$ cat src/rtl/btn_ctrl_pkg.sv
// Shared constants for the button controller array: FSM state encoding,
// default parameter values and a configuration range helper.
package btn_ctrl_pkg;

  localparam logic [2:0] ST_IDLE    = 3'd0;
  localparam logic [2:0] ST_PRESS   = 3'd1;
  localparam logic [2:0] ST_HELD    = 3'd2;
  localparam logic [2:0] ST_REPEAT  = 3'd3;
  localparam logic [2:0] ST_RELEASE = 3'd4;

  localparam int DEF_N_BTN        = 5;
  localparam int DEF_CNT_W        = 25;
  localparam int DEF_DEBOUNCE     = 5000;
  localparam int DEF_REPEAT_DELAY = 20000000;
  localparam int DEF_REPEAT_RATE  = 5000000;

  // True when value is at least 1 and representable in an unsigned width-bit counter.
  function automatic logic cfg_fits(input longint value, input int width);
    return (value >= 64'sd1) && (value <= ((64'sd1 <<< width) - 64'sd1));
  endfunction

endpackage

$ cat src/rtl/btn_ctrl_array_chan.sv
// One button channel: two-flop synchroniser, debounce / auto-repeat FSM with
// a single shared counter, and registered pulse/level outputs.
module btn_chan
  import btn_ctrl_pkg::*;
#(
  parameter int   CNT_W        = DEF_CNT_W,
  parameter int   DEBOUNCE     = DEF_DEBOUNCE,
  parameter int   REPEAT_DELAY = DEF_REPEAT_DELAY,
  parameter int   REPEAT_RATE  = DEF_REPEAT_RATE,
  parameter logic REPEAT_ON    = 1'b1
) (
  input  logic clk,
  input  logic reset,
  input  logic btn_in,
  output logic btn_pulse,
  output logic btn_level
);

  localparam logic [CNT_W-1:0] CNT_ZERO = CNT_W'(32'd0);
  localparam logic [CNT_W-1:0] CNT_ONE  = CNT_W'(32'd1);
  localparam logic [CNT_W-1:0] DB_END   = CNT_W'(DEBOUNCE);
  localparam logic [CNT_W-1:0] RD_END   = CNT_W'(REPEAT_DELAY - 1);
  localparam logic [CNT_W-1:0] RR_END   = CNT_W'(REPEAT_RATE - 1);

  logic             sync1_r;
  logic             sync2_r;
  logic [2:0]       state_r;
  logic [CNT_W-1:0] cnt_r;
  logic             pulse_r;
  logic             level_r;

  logic [2:0]       state_s;
  logic [CNT_W-1:0] cnt_s;
  logic             pulse_s;
  logic             level_s;

  // Two-flop synchroniser for the raw asynchronous button level.
  always_ff @(posedge clk) begin
    if (reset) begin
      sync1_r <= 1'b0;
      sync2_r <= 1'b0;
    end else begin
      sync1_r <= btn_in;
      sync2_r <= sync1_r;
    end
  end

  // Next-state logic; the counter means debounce time or repeat time depending on state.
  always_comb begin
    state_s = state_r;
    cnt_s   = cnt_r;
    pulse_s = 1'b0;
    level_s = level_r;
    case (state_r)
      ST_IDLE: begin
        if (sync2_r) begin
          state_s = ST_PRESS;
          cnt_s   = CNT_ONE;
        end else begin
          cnt_s   = CNT_ZERO;
        end
      end
      ST_PRESS: begin
        if (!sync2_r) begin
          state_s = ST_IDLE;
          cnt_s   = CNT_ZERO;
        end else if (cnt_r == DB_END) begin
          state_s = ST_HELD;
          cnt_s   = CNT_ZERO;
          pulse_s = 1'b1;
          level_s = 1'b1;
        end else begin
          cnt_s   = cnt_r + CNT_ONE;
        end
      end
      ST_HELD: begin
        if (!sync2_r) begin
          state_s = ST_RELEASE;
          cnt_s   = CNT_ONE;
        end else if (!REPEAT_ON) begin
          cnt_s   = CNT_ZERO;
        end else if (cnt_r == RD_END) begin
          state_s = ST_REPEAT;
          cnt_s   = CNT_ZERO;
          pulse_s = 1'b1;
        end else begin
          cnt_s   = cnt_r + CNT_ONE;
        end
      end
      ST_REPEAT: begin
        if (!sync2_r) begin
          state_s = ST_RELEASE;
          cnt_s   = CNT_ONE;
        end else if (cnt_r == RR_END) begin
          cnt_s   = CNT_ZERO;
          pulse_s = 1'b1;
        end else begin
          cnt_s   = cnt_r + CNT_ONE;
        end
      end
      ST_RELEASE: begin
        // A bounce back high resumes holding without a fresh press pulse.
        if (sync2_r) begin
          state_s = ST_HELD;
          cnt_s   = CNT_ZERO;
        end else if (cnt_r == DB_END) begin
          state_s = ST_IDLE;
          cnt_s   = CNT_ZERO;
          level_s = 1'b0;
        end else begin
          cnt_s   = cnt_r + CNT_ONE;
        end
      end
      default: begin
        state_s = ST_IDLE;
        cnt_s   = CNT_ZERO;
        level_s = 1'b0;
      end
    endcase
  end

  // FSM, counter and output registers.
  always_ff @(posedge clk) begin
    if (reset) begin
      state_r <= ST_IDLE;
      cnt_r   <= CNT_ZERO;
      pulse_r <= 1'b0;
      level_r <= 1'b0;
    end else begin
      state_r <= state_s;
      cnt_r   <= cnt_s;
      pulse_r <= pulse_s;
      level_r <= level_s;
    end
  end

  assign btn_pulse = pulse_r;
  assign btn_level = level_r;

endmodule

$ cat src/rtl/btn_ctrl_array.sv
// Array of independent debounced, auto-repeating button channels; btn_any
// is the OR of the registered per-channel pulses.
module btn_ctrl_array
  import btn_ctrl_pkg::*;
#(
  parameter int               N_BTN        = DEF_N_BTN,
  parameter int               CNT_W        = DEF_CNT_W,
  parameter int               DEBOUNCE     = DEF_DEBOUNCE,
  parameter int               REPEAT_DELAY = DEF_REPEAT_DELAY,
  parameter int               REPEAT_RATE  = DEF_REPEAT_RATE,
  parameter logic [N_BTN-1:0] REPEAT_EN    = {N_BTN{1'b1}}
) (
  input  logic             clk,
  input  logic             reset,
  input  logic [N_BTN-1:0] btn_in,
  output logic [N_BTN-1:0] btn_pulse,
  output logic [N_BTN-1:0] btn_level,
  output logic             btn_any
);

  // Counters must never wrap, so every terminal count has to fit in CNT_W bits.
  if (!cfg_fits(longint'(DEBOUNCE), CNT_W) ||
      !cfg_fits(longint'(REPEAT_DELAY), CNT_W) ||
      !cfg_fits(longint'(REPEAT_RATE), CNT_W)) begin : g_cfg_error
    $error("btn_ctrl_array: DEBOUNCE/REPEAT_DELAY/REPEAT_RATE must be in 1..2**CNT_W-1");
  end

  for (genvar i = 0; i < N_BTN; i++) begin : g_chan
    btn_chan #(
      .CNT_W       (CNT_W),
      .DEBOUNCE    (DEBOUNCE),
      .REPEAT_DELAY(REPEAT_DELAY),
      .REPEAT_RATE (REPEAT_RATE),
      .REPEAT_ON   (REPEAT_EN[i])
    ) u_chan (
      .clk      (clk),
      .reset    (reset),
      .btn_in   (btn_in[i]),
      .btn_pulse(btn_pulse[i]),
      .btn_level(btn_level[i])
    );
  end

  assign btn_any = |btn_pulse;

endmodule

$ cat config.mk
export PLATFORM = ihp-sg13g2
export DESIGN_NAME = btn_ctrl_array
export DESIGN_NICKNAME = d
export VERILOG_FILES = /design/src/rtl/btn_ctrl_pkg.sv /design/src/rtl/btn_ctrl_array_chan.sv /design/src/rtl/btn_ctrl_array.sv
export SDC_FILE = /design/constraint.sdc
export NUM_CORES = 1
export LEC_CHECK = 0
export BUFFER_PORTS_ARGS = -buffer_cell sg13g2_buf_2
export CORE_MARGIN = 25
export CORE_UTILIZATION = 50
export CTS_CLUSTER_SIZE = 8
export DETAILED_ROUTE_END_ITERATION = 7
export HOLD_SLACK_MARGIN = 0.15
export PLACE_DENSITY_LB_ADDON = 0.3
export SLEW_MARGIN = 0
export SYNTH_ARGS = -nofsm -noshare
export SYNTH_HDL_FRONTEND = slang
export SYNTH_SLANG_ARGS = --single-unit
$ cat constraint.sdc
create_clock -name clk -period 2.8 [get_ports clk]
set_input_delay 0.56 -clock clk [delete_from_list [all_inputs] [get_ports clk]]
set_output_delay 0.56 -clock clk [all_outputs]
set_load 0.01 [all_outputs]
==> impl_results.md <==
* Final core occ at 0.582
* # diodes at 0
* Antenna-violating nets left at 0
* Die X at between 200 and 250 µm
* Worst EP arrival at 2.06 ns
* Dominant synthesized flop cell: dfrbpq_1
* # setup viols final at 0
* Yosys reg bits at 160
* Post-CTS Hold Buffers at 0
* Largest cells by area after synthesis: dfrbpq_1 (47%), nor2_1 (6.5%), xnor2_1 (5.9%)
* DR vias/cell at 5.83
* Die area at 53700 µm²
* P_leak at between 0.9 and 1 µW
* Nets at approximately 1200
* Setup TNS at 0 ns
* FF-to-FF setup slack at 0.98 ns
* # rows at between 40 and 50
* Synth top area share at 0.474
* Post-CTS sizing at 0
* DRT Wirelength at ~26000 µm
* Startpoint Class: flip-flop
* Final period util at 0.649
* Synth Instances at approximately 1100
* Worst EP required at between 3 and 4 ns
* Ys Warns at 1
* Remaining DRCs at 0
* WL/cell at 21.1 µm
* Synthesized area at approximately 17000 µm²
* Gr usage total at 0.0647
* Initial antenna violation count at 0
* Drt first pass iters at 4
* Worst Skew at 0.00955 ns
* Via Count at just over 7000
* Area Growth Syn to Fin at 13.3%
* Worst setup EP type: flip-flop
* CTS Buffer Depth at 3
* Root Buffer: buf_8
* # Max-Cap Violations at 0
* Grt ovf at 0
* Crit path time final at 1.82 ns
* Final hold vios at 0
* Pwr/cell area at 302 nW/µm²
* PortBufs at 17
* Clock insertion delay at the later pin of the skew report at between 0.3 and 0.4 ns
* Avg Inst Size Synth at ~16 µm²
* Core area at between 30000 and 40000 µm²
* RSZ-0062 raised after global routing: false
* Critical path class: reg -> reg
* CTS clk-pin slew, worst paths at 0.03 ns
* Min-Delay Path Class: reg -> reg
* Failing checks: fanout limit
* H-tree depth at 5
* Outcome: complete, but fails checks
* IO Pins at 18
* Post-CTS setup buffer count at 0
* Max-fanout violation count at 1
* Global-route wire length before repair at 42900 µm
* Peak VDD IR at 6.39 mV
* Largest area contributor in the netlist: dfrbpq_1
* CTS tree: built
* Dpl hpwl at just under 20000 µm
* Slew margin rel. at 0.838
* Placer Congestion at 0.447
* Die Ht at approximately 230 µm
* Highest Clock Rate at around 550 MHz
* Proportion of layout cells with a drive suffix above 1 at 0.0605
* Num CTS Buffers at 49
* Post-synth cell types at 34
* Worst slew pin tran at ~0.41 ns
* Largest net degree at the start of global routing at 17
* Tap cells at 0
* Initial Utilization at 0.514
* DR iter-0 viols at 400
* Vias in the first global route at 7132
* Max-slew violation count at 0
* Sequential cell area fraction in the yosys report at 0.474
* Crit-path max FO at 7
* Sink Count at 160
==> synth_stat cells, types with 6 or more instances <==
cell / number
dfrbpq_1: 160
nor2_1: 148
nand2_1: 95
xnor2_1: 67
buf_1: 54
nor3_1: 54
a21oi_1: 50
xor2_1: 49
nand3_1: 46
inv_1: 45
nor4_1: 45
o21ai_1: 38
nand4_1: 30
nor2b_1: 28
and4_1: 25
and2_1: 24
nand2b_1: 24
buf_2: 17
and3_1: 10
a22oi_1: 8
or2_1: 7
a21o_1: 6
buf_8: 6
==> report_power, final <==
part	total [µW]	internal, µW	switching [µW]
combinational	81.9	23.4	58.4
sequential	3120	3110	9.75
clock	2440	1690	750
==> worst max-delay path: stages (launching register included) <==
cell and delay, ns:
dfrbpq_1 0.26, nand4_1 0.32, nor3_2 0.27, nand4_1 0.42, nor4_1 0.24, xnor2_1 0.14, nor2_1 0.05
==> routing by layer <==
metal	wire, µm	part of all wire	up-vias	track usage
Metal3	10700	0.41	151	0.0967
Metal1	-	-	3861	-
Metal4	670	0.026	2	0.000561
Metal5	44	0.0017	-	0
Metal2	14400	0.56	3115	0.169
==> registers in the layout, summed over array words and instances, names as in the netlist <==
signal / cells
g_chan.u_chan.btn_pulse: 5
g_chan.u_chan.sync1_r: 5
g_chan.u_chan.btn_level: 5
g_chan.u_chan.cnt_r: 125
g_chan.u_chan.state_r: 15
g_chan.u_chan.sync2_r: 5
==> logic make-up (layout without fill, tap and decap cells) <==
group                     Yosys count  count (layout)  share of synthesized area
other                               1             160                   0.000439
DFF                               160             160                      0.474
and+or+nand+nor                   552             552                      0.301
buffers and inverters             126             129                     0.0600
muxes                               1               1                    0.00110
xor gates and xnor gates          116             116                      0.102
AOI/OAI and AO/OA                 105             105                     0.0608
==> worst paths after layout <==
kind | startpoint | end | cells after the start
hold reg to reg | g_chan[0].u_chan.sync1_r | g_chan[0].u_chan.sync2_r | 1
setup / recovery | g_chan[2].u_chan.cnt_r[0] | g_chan[2].u_chan.cnt_r[24] | 6
hold / removal | g_chan[0].u_chan.sync1_r | g_chan[0].u_chan.sync2_r | 1
setup reg to reg | g_chan[2].u_chan.cnt_r[0] | g_chan[2].u_chan.cnt_r[24] | 6
==> metrics by stage <==
| stage | hold WS [ns] | area, µm² | cells | worst slack (ns) | power, µW |
|---|---|---|---|---|---|
| after floorplan | 0.246 | 17700 | 1220 | 1.43 | 3210 |
| after global placement | 0.251 | 17200 | 1174 | 1.09 | 3230 |
| after detailed placement | 0.253 | 17200 | 1174 | 1.03 | 3230 |
| after CTS | 0.263 | 18700 | 1223 | 1.01 | 5690 |
| after global routing | 0.279 | 18700 | 1223 | 0.792 | 5820 |
| final | 0.262 | 18700 | 1223 | 0.984 | 5650 |
==> layout by cell type (no fill, tap or decap), drive strengths merged, types with 46 or more instances in the layout <==
| master | synthesis | routed |
|---|---|---|
| nor2 | 148 | 148 |
| tiehi | 1 | 160 |
| buf | 81 | 84 |
| a21oi | 51 | 51 |
| dfrbpq | 160 | 160 |
| nor3 | 57 | 57 |
| xor2 | 49 | 49 |
| xnor2 | 67 | 67 |
| nand3 | 46 | 46 |
| nand2 | 95 | 95 |
| nor4 | 48 | 48 |
==> cell type report <==
class	count	area (µm²)
Sequential cell	160	7840
Multi-Input combinational cell	774	7690
Clock buffer	49	1500
Timing Repair Buffer	35	285
Fill cell	1736	13400
Inverter	45	245
Tie cell	160	1160
Power figures use the tool's default switching activity.
